## src/rtl/riscy_core_gen2.sv

```systemverilog
// riscy_core_gen2: 4-phase RISC_Y core with A/B/ACC datapath, ALU flags, PC and split I/O channels.
// Optional build macro RISCY_PORT_STALL_EN adds PORT_VALID and stalls IN/OUT in EXECUTE until the channel is valid.
module riscy_core_gen2 #(
   parameter int DATA_W = 8,
   parameter int ADDR_W = 8,
   parameter int PORTS  = 2
) (
   input  logic                    CLK,
   input  logic                    RST,
   output logic [ADDR_W-1:0]       ROM_ADDR,
   input  logic [ADDR_W+4:0]       ROM_DATA,
   output logic [ADDR_W-1:0]       RAM_ADDR,
   input  logic [DATA_W-1:0]       RAM_RDATA,
   output logic [DATA_W-1:0]       RAM_WDATA,
   output logic                    RAM_WE,
   input  logic [PORTS*DATA_W-1:0] PORT_IN,
`ifdef RISCY_PORT_STALL_EN
   input  logic [PORTS-1:0]        PORT_VALID,
`endif
   output logic [PORTS*DATA_W-1:0] PORT_OUT,
   output logic [PORTS-1:0]        PORT_WR,
   output logic [1:0]              PHASE,
   output logic [3:0]              FLAGS,
   output logic                    HALTED
);
   localparam int SEL_W = (PORTS > 1) ? $clog2(PORTS) : 1;
   localparam logic [ADDR_W-1:0] PC_STEP = {{(ADDR_W-1){1'b0}}, 1'b1};

   localparam logic [3:0] OP_LDA = 4'h1, OP_LDB = 4'h2, OP_STO = 4'h3, OP_ADD = 4'h4;
   localparam logic [3:0] OP_SUB = 4'h5, OP_AND = 4'h6, OP_OR  = 4'h7, OP_XOR = 4'h8;
   localparam logic [3:0] OP_NOT = 4'h9, OP_JMP = 4'hA, OP_JZ  = 4'hB, OP_JC  = 4'hC;
   localparam logic [3:0] OP_IN  = 4'hD, OP_OUT = 4'hE, OP_HALT = 4'hF;

   typedef enum logic [1:0] {
      PH_FETCH     = 2'd0,
      PH_DECODE    = 2'd1,
      PH_EXECUTE   = 2'd2,
      PH_WRITEBACK = 2'd3
   } phase_t;

   phase_t                  phase_r, phase_nxt_s;
   logic [ADDR_W+4:0]       ir_r;
   logic [ADDR_W-1:0]       pc_r;
   logic [DATA_W-1:0]       a_r, b_r, acc_r;
   logic [3:0]              flags_r;
   logic [PORTS*DATA_W-1:0] port_out_r;
   logic [PORTS-1:0]        port_wr_r;
   logic                    ram_we_r, halted_r;

   logic [3:0]        opcode_s;
   logic              i_flag_s;
   logic [ADDR_W-1:0] operand_s;
   logic [SEL_W-1:0]  sel_s;
   logic              sel_ok_s, io_op_s, io_ready_s, stall_s, exec_s, jump_s;
   logic [DATA_W-1:0] opv_s, port_in_sel_s, alu_res_s;
   logic [DATA_W:0]   sum_s;
   logic              alu_cf_s, alu_of_s;

   assign opcode_s      = ir_r[ADDR_W+4:ADDR_W+1];
   assign i_flag_s      = ir_r[ADDR_W];
   assign operand_s     = ir_r[ADDR_W-1:0];
   assign sel_s         = operand_s[SEL_W-1:0];
   assign sel_ok_s      = (int'(sel_s) < PORTS);
   assign io_op_s       = (opcode_s == OP_IN) || (opcode_s == OP_OUT);
   assign opv_s         = i_flag_s ? operand_s[DATA_W-1:0] : RAM_RDATA;
   assign port_in_sel_s = PORT_IN[int'(sel_s)*DATA_W +: DATA_W];

`ifdef RISCY_PORT_STALL_EN
   assign io_ready_s = PORT_VALID[sel_s];
`else
   assign io_ready_s = 1'b1;
`endif

   // An I/O op on a valid channel without a ready handshake holds the core in EXECUTE
   assign stall_s = (phase_r == PH_EXECUTE) && io_op_s && sel_ok_s && !io_ready_s;
   assign exec_s  = (phase_r == PH_EXECUTE) && !stall_s;
   // Jump conditions see flags as left by EXECUTE, since WRITEBACK follows it
   assign jump_s  = (opcode_s == OP_JMP) || ((opcode_s == OP_JZ) && flags_r[1]) ||
                    ((opcode_s == OP_JC) && flags_r[0]);

   // ALU result, carry/borrow and signed overflow for opcodes 4-9
   always_comb begin
      sum_s     = {(DATA_W+1){1'b0}};
      alu_res_s = {DATA_W{1'b0}};
      alu_cf_s  = 1'b0;
      alu_of_s  = 1'b0;
      case (opcode_s)
         OP_ADD: begin
            sum_s     = {1'b0, a_r} + {1'b0, b_r};
            alu_res_s = sum_s[DATA_W-1:0];
            alu_cf_s  = sum_s[DATA_W];
            alu_of_s  = (a_r[DATA_W-1] == b_r[DATA_W-1]) && (alu_res_s[DATA_W-1] != a_r[DATA_W-1]);
         end
         OP_SUB: begin
            sum_s     = {1'b0, a_r} - {1'b0, b_r};
            alu_res_s = sum_s[DATA_W-1:0];
            alu_cf_s  = sum_s[DATA_W];
            alu_of_s  = (a_r[DATA_W-1] != b_r[DATA_W-1]) && (alu_res_s[DATA_W-1] != a_r[DATA_W-1]);
         end
         OP_AND:  alu_res_s = a_r & b_r;
         OP_OR:   alu_res_s = a_r | b_r;
         OP_XOR:  alu_res_s = a_r ^ b_r;
         OP_NOT:  alu_res_s = ~a_r;
         default: alu_res_s = {DATA_W{1'b0}};
      endcase
   end

   // Phase sequencing: one cycle per phase, stall in EXECUTE, park in WRITEBACK when halted
   always_comb begin
      phase_nxt_s = PH_FETCH;
      case (phase_r)
         PH_FETCH:     phase_nxt_s = PH_DECODE;
         PH_DECODE:    phase_nxt_s = PH_EXECUTE;
         PH_EXECUTE:   phase_nxt_s = stall_s ? PH_EXECUTE : PH_WRITEBACK;
         PH_WRITEBACK: phase_nxt_s = halted_r ? PH_WRITEBACK : PH_FETCH;
         default:      phase_nxt_s = PH_FETCH;
      endcase
   end

   // Phase state register
   always_ff @(posedge CLK) begin
      if (RST) phase_r <= PH_FETCH;
      else     phase_r <= phase_nxt_s;
   end

   // Datapath, PC and registered strobes
   always_ff @(posedge CLK) begin
      if (RST) begin
         pc_r       <= {ADDR_W{1'b0}};
         ir_r       <= {(ADDR_W+5){1'b0}};
         a_r        <= {DATA_W{1'b0}};
         b_r        <= {DATA_W{1'b0}};
         acc_r      <= {DATA_W{1'b0}};
         flags_r    <= 4'b0000;
         port_out_r <= {(PORTS*DATA_W){1'b0}};
         port_wr_r  <= {PORTS{1'b0}};
         ram_we_r   <= 1'b0;
         halted_r   <= 1'b0;
      end else begin
         ram_we_r  <= 1'b0;
         port_wr_r <= {PORTS{1'b0}};
         if (phase_r == PH_FETCH) ir_r <= ROM_DATA;
         if (exec_s) begin
            case (opcode_s)
               OP_LDA: a_r <= opv_s;
               OP_LDB: b_r <= opv_s;
               OP_STO: ram_we_r <= ~i_flag_s;
               OP_ADD, OP_SUB, OP_AND, OP_OR, OP_XOR, OP_NOT: begin
                  acc_r   <= alu_res_s;
                  flags_r <= {alu_of_s, alu_res_s[DATA_W-1],
                              (alu_res_s == {DATA_W{1'b0}}), alu_cf_s};
               end
               OP_IN:  if (sel_ok_s) a_r <= port_in_sel_s;
               OP_OUT: if (sel_ok_s) begin
                  port_out_r[int'(sel_s)*DATA_W +: DATA_W] <= acc_r;
                  port_wr_r[sel_s]                         <= 1'b1;
               end
               OP_HALT: halted_r <= 1'b1;
               default: ;
            endcase
         end
         if ((phase_r == PH_WRITEBACK) && !halted_r)
            pc_r <= jump_s ? operand_s : pc_r + PC_STEP;
      end
   end

   assign ROM_ADDR  = pc_r;
   assign RAM_ADDR  = operand_s;
   assign RAM_WDATA = acc_r;
   assign RAM_WE    = ram_we_r;
   assign PORT_OUT  = port_out_r;
   assign PORT_WR   = port_wr_r;
   assign PHASE     = phase_r;
   assign FLAGS     = flags_r;
   assign HALTED    = halted_r;
endmodule
```

## config.mk

```make
export PLATFORM = asap7
export DESIGN_NAME = riscy_core_gen2
export DESIGN_NICKNAME = d
export VERILOG_FILES = /design/src/rtl/riscy_core_gen2.sv
export SDC_FILE = /design/constraint.sdc
export NUM_CORES = 1
export LEC_CHECK = 0
export ABC_AREA = 1
export BUFFER_PORTS_ARGS = -buffer_cell BUFx3_ASAP7_75t_R
export CORE_MARGIN = 1
export CORE_UTILIZATION = 25
export CORNER = TC
export CTS_BUF_LIST = BUFx8_ASAP7_75t_R
export CTS_CLUSTER_SIZE = 30
export DETAILED_ROUTE_END_ITERATION = 16
export PLACE_DENSITY = 0.48
export SLEW_MARGIN = 10
export SYNTH_ARGS = -nofsm -noshare
export SYNTH_HDL_FRONTEND = slang
export SYNTH_SLANG_ARGS = --single-unit
```

## constraint.sdc

```tcl
# times in ps, capacitances in fF
create_clock -name CLK -period 490 [get_ports CLK]
set_input_delay 49 -clock CLK [delete_from_list [all_inputs] [get_ports CLK]]
set_output_delay 49 -clock CLK [all_outputs]
set_load 2 [all_outputs]
```

; After elaboration in Yosys (flattened, before gate mapping)
; Cells that the tools add are included.
[word_totals]
register_bits = 71
word_cells = 81
input_bits = 39
output_inout_bits = 50
[classes]
reduce_logical = 20
n_addsub = 4
n_eq_ne = 22
bitwise = 8
mux = 11
order_cmp = 2
shifts = 3
[op_table]
columns = op, count
row1 = one-hot mux 8 bit (6 select lines), 1
row2 = negator 4 -> 33 bit, 1
row3 = "variable shift 8 x 33 -> 16 bit, first input constant", 1
row4 = indexed part select 8 x 33 -> 16 bit, 1
row5 = "equality test 4 bit, second input constant", 8
row6 = bitwise mux 16 bit, 1
row7 = "equality test 4 x 3 -> 1 bit, second input constant", 4
row8 = 2-to-1 mux 8 bit, 2
row9 = one-hot mux 8 bit (2 select lines), 1
row10 = indexed part select 16 x 5 -> 8 bit, 1
row11 = AND reduction 2 bit, 5
row12 = adder 8 x 8 -> 9 bit, 1
row13 = subtractor 8 x 8 -> 9 bit, 1
row14 = "adder 8 x 1 -> 8 bit, second input constant", 1
row15 = bitwise AND 8 bit, 1
row16 = "equality test 4 x 2 -> 1 bit, second input constant", 2
row17 = logical NOT 8 bit, 1
row18 = inverter 8 bit, 1
row19 = OR 8 bit, 1
row20 = one-hot mux 2 bit (4 select lines), 1
row21 = bitwise XOR 8 bit, 1
row22 = logical AND 1 bit, 6
row23 = OR reduction 3 bit, 2
row24 = OR reduction 6 bit, 1
row25 = 16 further kinds, 24

; Longest topological paths before layout
; Gate-level depths: netlist of the first run.
[depth]
word_depth = 5
ltp_mapped = 14
depth_no_buf = 13

; Least setup slack after synthesis of the first run
; Ideal clock, no wire load.
[synth_path]
path_kind = reg-to-reg
from = register b_r[1]
to = register flags_r[1], in the netlist FLAGS[1]
required_time_ps = 469.5
setup_time_ps = 20.5
arrival_time_ps = 336.1
setup_slack_ps = 133.4
n_path_buf = 1
stages_incl_launch_ff = 15
period_less_slack_ps = 356.6
path_cell_list = DFFHQNx1 > BUFx2 > INVx1 > FAx1 > INVx1 > FAx1 > INVx1 > NAND2x1 > AOI21x1 > XOR2x2 > AOI21x1 > OAI21x1 > NOR2x1 > NAND3x1 > AOI21x1
[synth_between]
elab_chain_cells = 3
word_cells_on_any_way = 7
cone_classes = add/sub (2) / mux (1) / bitwise (3) / reduce/logical (1)
[synth_rtl]
columns = item, line
row1 = from (decl), 44  ; logic [DATA_W-1:0] a_r, b_r, acc_r;
row2 = from (signal assigned), 132  ; b_r <= {DATA_W{1'b0}};
row3 = from (signal assigned), 146  ; OP_LDB: b_r <= opv_s;
row4 = subtractor 8 x 8 -> 9 bit (tied with other cells), 95  ; sum_s = {1'b0, a_r} - {1'b0, b_r};
row5 = one-hot mux 8 bit (6 select lines) *, 87  ; case (opcode_s)
row6 = logical NOT 8 bit *, 151  ; (alu_res_s == {DATA_W{1'b0}}), alu_cf_s};
row7 = to (signal assigned), 150  ; flags_r <= {alu_of_s, alu_res_s[DATA_W-1],
row8 = to (decl), 45  ; logic [3:0] flags_r;
; Every way passes the cells marked *; elsewhere a longest branch is shown, timed or not.
; A chain may end at the register's enable or synchronous reset.

; Worst setup path after layout of the first run
; Same ends and word-level chain as after synthesis.

==> flow_summary.yaml, run 1 <==
detailed_routing:
  wl_um: 1550
  vias: 4884
  wl_m4_um: 106
  drt-initial-drc-count: 91
  wl_m3_um: 701
  postRouteAntennaNets: 0
  viasPerCell: 6.17
  dr.pass1.iters: 3
  drc_errors: 0
  routedWlPerCell_um: 1.96
  m2_length_um: 716
cts:
  root_buffer: "BUFx8"
  postCtsResizedCells: 0
  cts_hold_buf: 0
  numCtsBuffers: 9
  clock-sinks: 70
  htree_levels: 3
  path_clk_slew_ps: 17
  clock_latency_ps: 55
  cts_tree: "built"
  ctsLongestPathBuffers: 2
  cts_setup_buffers: 0
sta:
  relSlewSlack_pct: 26.5
  drv_slew: 0
  fin_tns_setup_ps: 0
  skew_ps: 3.28
  tightestPinTransition_ps: 235
  setup_viol: 0
  hold_viol: 0
  fmax_mhz: 2650
  setup_ws_ps: 112
  rsz0062_at_grt: "false"
  fin_crit_sh_pct: 77.1
  fin_crit_ps: 378
placement:
  port-buffer-count: 88
  dp_hpwl_um: 1240
  gp_congestion: 0.540
  place_ws_ps: 112
setup_path:
  crit_family: "flip-flops"
  required_ps: 531
  path_depth: 13
  crit_arrival_ps: 419
  path_cells: "INVx1, FAx1, INVx1, FAx1, INVx1, NAND2x1, AOI21x1, XOR2x2, AOI21x1, OAI21x1, NOR2x1, NAND3x1, AOI21x1"
  endpoint_kind: "flip-flop"
  cp_slowest_stage_delay_ps: 87
  crit_type: "flip-flop to flip-flop"
  critPathMaxFanout: 7
  cp_num_buf_inv: 3
  r2r_cells: 13
  critical_path.slowest_cell: "DFFHQNx1"
  crit_path_start_kind: "flip-flop"
global_route:
  grt_usage_pct: 5.42
  grt_max_degree: 58
  grt_pass1_wl_um: 2460
  overflow: 0
  grt_pass1_vias: 4714
synth:
  ys_async_sr_fraction_pct: 0
  syn_area_per_cell_um2: 0.116
  yosysMostFrequentCell: "NAND2x1"
  synth_fp_nets: 651
  ys_ff_latch: 70
  synthesis.area_um2: 70.7
  yosysWarningCount: 1
  ys_types: 33
  yosysTopAreaCell: "DFFHQNx1"
  synthFlopType: "DFFHQNx1"
  synth.top_cell.area_share_pct: 28.9
  synthTopCellsByCount: "87 x NAND2x1, 83 x INVx1, 70 x DFFHQNx1"
  ys_seq_area_share_pct: 28.9
  netlist_instances: 609
  synth_area_leaders: "DFFHQNx1 29%, NAND2x1 11%, OA211x2 6.4%"
power:
  p_leak_nw: 80.3
  power_density_nw_per_um2: 5160
  vdd_drop_max_v: 0.00126
cells_and_area:
  antenna_cells: 0
  area_growth_pct: 13.9
  multi_input_area_um2: 42.4
  drive_above_1_share_pct: 36.5
  seqCellArea_um2: 20.4
  fillers: 1336
  fin_nets: 706
worst_hold_path:
  hold_depth: 2
  min_path_type: "primary input to flip-flop"
floorplanning:
  die_h_um: 18.8
  rows: 61
  start_util_pct: 25.7
  coreArea_um2: 276
  io_pins: 89
  die_x_um: 18.8
  die_area_um2: 354
outcome:
  status: "completed"
job:
  maxCapViolCount: 0
-- report_power, final --
| part | leakage (nW) | switching [W] | internal [W] | total, W |
|---|---|---|---|---|
| Combinational | 61.9 | 0.0000471 | 0.0000383 | 0.0000855 |
| Clock | 2.84 | 0.0000709 | 0.0000693 | 0.000140 |
| Sequential | 15.5 | 0.0000116 | 0.000178 | 0.000190 |
| Total | 80.3 | 0.000130 | 0.000286 | 0.000416 |
-- logic make-up (layout without fill, tap and decap cells) --
logic type / after synthesis / in the layout / synth area share [%]
compound gates: 170 / 170 / 26.1
fa+ha+maj: 3 / 3 / 0.866
flops: 70 / 70 / 28.9
simple gates: 211 / 211 / 29.1
buf+inv: 138 / 198 / 11.2
xor+xnor: 17 / 17 / 3.85
-- per-stage QoR --
| stage | total power (W) | hold WS (ps) | utilization (%) | instances | instance area (um^2) |
|---|---|---|---|---|---|
| 3_5_place_dp | 0.000282 | 66.1 | 28.4 | 775 | 78.4 |
| 2_1_floorplan | 0.000265 | 61.6 | - | 609 | 70.7 |
| 4_1_cts | 0.000421 | 13.6 | 29.2 | 791 | 80.6 |
| 6_report | 0.000416 | 15.2 | 29.2 | 791 | 80.6 |
| 3_3_place_gp | 0.000282 | 66.7 | 28.4 | 775 | 78.4 |
| 5_1_grt | 0.000430 | 13.8 | 29.2 | 791 | 80.6 |
-- layout by cell type (no fill, tap or decap), types with 3 or more instances in the layout --
cell type / instances
NOR2x2: 5
AOI21x1: 31
AO32x1: 6
OA211x2: 39
INVx1: 83
XOR2x2: 11
DFFHQNx1: 70
AND3x1: 7
OA21x2: 29
NAND3x1: 11
INVx3: 5
AO21x1: 40
AND2x2: 32
FAx1: 3
OAI21x1: 18
NOR3x1: 9
AOI22x1: 6
NAND2x2: 5
BUFx3: 89
NOR2x1: 48
NAND2x1: 87
XNOR2x2: 6
INVx2: 8
BUFx8: 9
-- metal layers --
metal	global-route usage (%)	part of all wire, %	vias up
M1	-	-	2059
M2	13.0	46	2605
M3	10.1	45	186
M4	2.27	6.8	34
M5	1.16	1.8	0
M6	0	0	0
M7	0	0	-
-- final cells by class --
type                       instances  share of cell area (%)
sequential                        70                    25.3
multi-input combinational        401                    52.6
tap                              122                    4.42
inverter                          93                    5.29
timing repair buffer              89                    9.67
clock inverter                     7                   0.742
clock buffer                       9                    1.95
-- state kept, by name, summed over array words and instances (netlist names) --
signal and flops:
HALTED 1, b_r 8, PORT_OUT 16, a_r 8
ROM_ADDR 8, PHASE 2, RAM_WE 1, ir_r 13
PORT_WR 2, FLAGS 4, RAM_WDATA 7
-- path summary, 6_finish.rpt --
kind                                             endpoint                 startpoint  slack (ps)
worst min-delay path                FLAGS[1]$_SDFFE_PP0P_                        RST          15
worst max-delay path                FLAGS[1]$_SDFFE_PP0P_        b_r[1]$_SDFFE_PP0P_         112
worst min register to register  RAM_WDATA[0]$_SDFFE_PP0P_  RAM_WDATA[0]$_SDFFE_PP0P_          66
worst max register to register      FLAGS[1]$_SDFFE_PP0P_        b_r[1]$_SDFFE_PP0P_         112
(Power assumes the default switching activity.)
==> run 2: changes to the inputs <==
- PLACE_DENSITY: 0.48 -> 0.49
- clock period: 490 -> 300 ps (I/O delays scaled with it)
==> flow_summary.yaml, run 2 (synthesis gave the netlist of run 1 again) <==
outcome:
  status: "finished with violations"
  violations: "negative setup slack"
floorplanning:
  coreArea_um2: 276
  io_pins: 89
  die_x_um: 18.8
  start_util_pct: 25.7
  die_area_um2: 354
  rows: 61
  die_h_um: 18.8
power:
  power.switching_w: 0.000213
  p_leak_nw: 91.0
  vdd_drop_max_v: 0.00283
  combPwrFrac_pct: 23.5
  pwr-share-seq_pct: 43.6
  clkPwrFrac_pct: 32.9
  sw_frac_of_total_pct: 30.8
  intPower_w: 0.000479
  power_density_nw_per_um2: 8070
job:
  maxCapViolCount: 0
cts:
  htree_levels: 3
  ctsLongestPathBuffers: 2
  cts_tree: "built"
  clock-sinks: 70
  root_buffer: "BUFx8"
  numCtsBuffers: 9
  clock_latency_ps: 56
  path_clk_slew_ps: 19
setup_path:
  endpoint_kind: "flip-flop"
  crit_type: "flip-flop to flip-flop"
  required_ps: 348
  r2r_cells: 12
  critPathMaxFanout: 2
  crit_path_start_kind: "flip-flop"
  crit_arrival_ps: 369
worst_hold_path:
  hold_depth: 2
  min_path_type: "primary input to flip-flop"
global_route:
  grt_pass1_vias: 4836
  grt_usage_pct: 5.43
  overflow: 0
  busiest_layer: "M2"
  grt_pass1_wl_um: 2480
  use_m3_pct: 10.1
  grt_max_degree: 31
  use_m4_pct: 2.24
  gr-usage-m2_pct: 13.0
sta:
  relSlewSlack_pct: 71.4
  fin_crit_sh_pct: 107
  fmax_mhz: 3120
  setup_viol: 6
  rsz0062_at_grt: "true"
  drv_slew: 0
  fin_crit_ps: 321
  hold_viol: 0
  setup_ws_ps: -20.8
  tightestPinTransition_ps: 91.6
  fin_tns_setup_ps: -51.8
  skew_ps: 4.18
cells_and_area:
  area_growth_pct: 21.3
  drive_above_1_share_pct: 41.8
  antenna_cells: 0
  fin_nets: 760
  post-route-util_pct: 31.1
  final_cell_mix: "134 x BUFx3, 87 x NAND2x1, 80 x INVx1"
  largest_reg_flops: 16
  final_cells: 845
  final_common_cell: "BUFx3"
placement:
  port-buffer-count: 88
  dp_hpwl_um: 1280
  placedCellCount: 819
  gp_congestion: 0.539
  place_ws_ps: -28.5
detailed_routing:
  viasPerCell: 6.09
  routedWlPerCell_um: 1.84
  wl_um: 1560
  dr.pass1.iters: 3
  vias: 5143
  drt-initial-drc-count: 69
  postRouteAntennaNets: 0
  drc_errors: 0
[run 2: cell count changes in the layout (fill, tap and decap cells not counted), sizes merged]
cell,previous run,this run
BUF,98,152
[run 2: layout make-up]
class	instances	area, um^2
Tap cell	122	3.56
Clock buffer	9	1.57
Clock inverter	7	0.598
Sequential cell	70	20.4
Fill cell	1364	190
Timing Repair Buffer	143	12.8
Multi-Input combinational cell	401	42.6
Inverter	93	4.30
[run 2: routing by layer]
metal / vias up / wire (um)
M7: - / 0
M6: 0 / 0
M5: 0 / 29
M4: 37 / 104
M3: 171 / 720
M2: 2769 / 702
M1: 2166 / -
[run 2: per-stage QoR]
step	area (um^2)	power (W)	hold slack, ps
final	85.8	0.000692	3.87
after global placement	82.6	0.000473	54.7
after detailed placement	82.6	0.000473	55.3
after CTS	84.8	0.000698	1.46
after global routing	85.8	0.000715	0.0880
after floorplan	70.8	0.000434	42.6
[run 2: worst max-delay path, stage by stage, from the launching register on]
cell,delay (ps)
DFFHQNx1,57
NOR2x1,22
FAx1,25
INVx1,22
FAx1,53
INVx1,18
NAND3x1,14
NAND3x1,16
NOR2x1,19
NAND3x1,19
NOR3x1,18
NAND3x1,21
AOI21x1,11
[run 2: worst paths after layout]
kind	from	to	slack, ps
max	b_r[0]$_SDFFE_PP0P_	FLAGS[1]$_SDFFE_PP0P_	-21
min reg2reg	ir_r[8]$_SDFFE_PP0P_	RAM_WE$_SDFF_PP0_	63
max reg2reg	b_r[0]$_SDFFE_PP0P_	FLAGS[1]$_SDFFE_PP0P_	-21
min	ROM_DATA[4]	ir_r[4]$_SDFFE_PP0P_	4
[run 2: timing repair]
item | 4_1_cts | 5_1_grt
setup buffers | 0 | 7
setup endpoints to repair | 13 | 8
pin swaps | 2 | 6
endpoints found under the hold margin | 2 | 2
hold buffers | 1 | 2
resized for setup | 1 | 3
[run 2: power groups by stage]
stage / Sequential, W / Clock [W] / Combinational (W)
3_3_place_gp: 0.000311 / 0 / 0.000162
5_1_grt: 0.000302 / 0.000242 / 0.000172
4_1_cts: 0.000302 / 0.000233 / 0.000162
6_report: 0.000302 / 0.000228 / 0.000162
2_1_floorplan: 0.000308 / 0 / 0.000125
3_5_place_dp: 0.000311 / 0 / 0.000162
==> run 3: changes to the inputs <==
- RECOVER_POWER: not set -> 25
==> flow_summary.yaml, run 3 (synthesis gave the netlist of run 1 again) <==
outcome:
  status: "finished with violations"
  violations: "negative setup slack"
global_route:
  grt_usage_pct: 5.43
  use_m3_pct: 10.1
  grt_pass1_vias: 4836
  overflow: 0
  grt_pass1_wl_um: 2480
  busiest_layer: "M2"
  gr-usage-m2_pct: 13.0
  use_m4_pct: 2.24
  grt_max_degree: 31
placement:
  gp_congestion: 0.539
  dp_hpwl_um: 1280
  port-buffer-count: 88
  placedCellCount: 819
cts:
  ctsLongestPathBuffers: 2
  root_buffer: "BUFx8"
  clock_latency_ps: 56
  clock-sinks: 70
  htree_levels: 3
  path_clk_slew_ps: 19
  numCtsBuffers: 9
  cts_tree: "built"
sta:
  setup_ws_ps: -20.8
  relSlewSlack_pct: 71.4
  fin_tns_setup_ps: -51.7
  fin_crit_sh_pct: 107
  fin_crit_ps: 321
  rsz0062_at_grt: "true"
  tightestPinTransition_ps: 91.6
  fmax_mhz: 3120
  skew_ps: 4.18
  setup_viol: 6
  drv_slew: 0
  hold_viol: 0
setup_path:
  critPathMaxFanout: 2
  endpoint_kind: "flip-flop"
  rrSetupSlack_ps: -21
  crit_arrival_ps: 369
  required_ps: 348
  crit_path_start_kind: "flip-flop"
  crit_type: "flip-flop to flip-flop"
cells_and_area:
  largest_reg_flops: 16
  final_cell_mix: "114 x BUFx3, 87 x NAND2x1, 80 x INVx1"
  fin_nets: 760
  final_cells: 845
  drive_above_1_share_pct: 41.8
  antenna_cells: 0
  area_growth_pct: 20.9
  final_common_cell: "BUFx3"
detailed_routing:
  postRouteAntennaNets: 0
  drt-initial-drc-count: 69
  vias: 5153
  drc_errors: 0
  viasPerCell: 6.10
  routedWlPerCell_um: 1.84
  dr.pass1.iters: 3
  wl_um: 1560
floorplanning:
  die_x_um: 18.8
  start_util_pct: 25.7
  rows: 61
  die_area_um2: 354
  io_pins: 89
  coreArea_um2: 276
  die_h_um: 18.8
power:
  sw_frac_of_total_pct: 30.8
  clkPwrFrac_pct: 33.0
  combPwrFrac_pct: 23.5
  power_density_nw_per_um2: 8090
  vdd_drop_max_v: 0.00283
  p_leak_nw: 89.7
  intPower_w: 0.000479
  pwr-share-seq_pct: 43.6
  power.switching_w: 0.000213
worst_hold_path:
  min_path_type: "primary input to flip-flop"
job:
  maxCapViolCount: 0
## run 3: changes by cell type in the layout (fill, tap and decap cells not counted)
cell	change
BUFx3	-20
BUFx2	+20
## run 3: final cells by class
type / count / area (um^2)
Clock inverter: 7 / 0.598
Timing Repair Buffer: 143 / 12.5
Tap cell: 122 / 3.56
Clock buffer: 9 / 1.57
Inverter: 93 / 4.30
Multi-Input combinational cell: 401 / 42.6
Sequential cell: 70 / 20.4
Fill cell: 1369 / 190
## run 3: worst paths after layout
check | start | to | depth (start not counted)
worst min register to register | ir_r[8]$_SDFFE_PP0P_ | RAM_WE$_SDFF_PP0_ | 1
worst min-delay path | ROM_DATA[4] | ir_r[4]$_SDFFE_PP0P_ | 2
worst max-delay path | b_r[0]$_SDFFE_PP0P_ | FLAGS[1]$_SDFFE_PP0P_ | 12
worst max register to register | b_r[0]$_SDFFE_PP0P_ | FLAGS[1]$_SDFFE_PP0P_ | 12
## run 3: power by group through the flow
stage | registers (W) | logic [W] | clock network (W)
finish | 0.000302 | 0.000162 | 0.000228
global route | 0.000302 | 0.000171 | 0.000242
CTS | 0.000302 | 0.000162 | 0.000233
detailed placement | 0.000311 | 0.000162 | 0
global placement | 0.000311 | 0.000162 | 0
floorplan | 0.000308 | 0.000125 | 0
## run 3: stage by stage
stage               utilization (%)  area [um^2]  worst slack [ps]  hold slack, ps  power (W)
floorplan                         -         70.8             -41.1            42.6   0.000434
global placement               29.9         82.6             -23.8            54.7   0.000473
detailed placement             29.9         82.6             -28.5            55.3   0.000473
CTS                            30.8         84.8             -27.9            1.46   0.000698
global route                   31.0         85.5             -38.4          0.0880   0.000715
finish                         31.0         85.5             -20.8            3.87   0.000692
## run 3: critical path: stages, from the launching register on
cell and delay (ps):
DFFHQNx1 57, NOR2x1 22, FAx1 25, INVx1 22, FAx1 53, INVx1 18, NAND3x1 14, NAND3x1 16
NOR2x1 19, NAND3x1 19, NOR3x1 18, NAND3x1 21, AOI21x1 11
## run 3: routing by layer
metal / wire (um) / up-vias
M7: 0 / -
M6: 0 / 0
M5: 28 / 0
M4: 102 / 37
M3: 721 / 171
M2: 704 / 2779
M1: - / 2166
## run 3: timing repair
item | in CTS | in global routing
setup buffers | 0 | 7
cloned | 0 | 0
gates resized for setup | 1 | 3
pin swaps | 2 | 6
hold buffers | 1 | 2
setup endpoints to repair | 13 | 8
hold endpoints to repair | 2 | 2
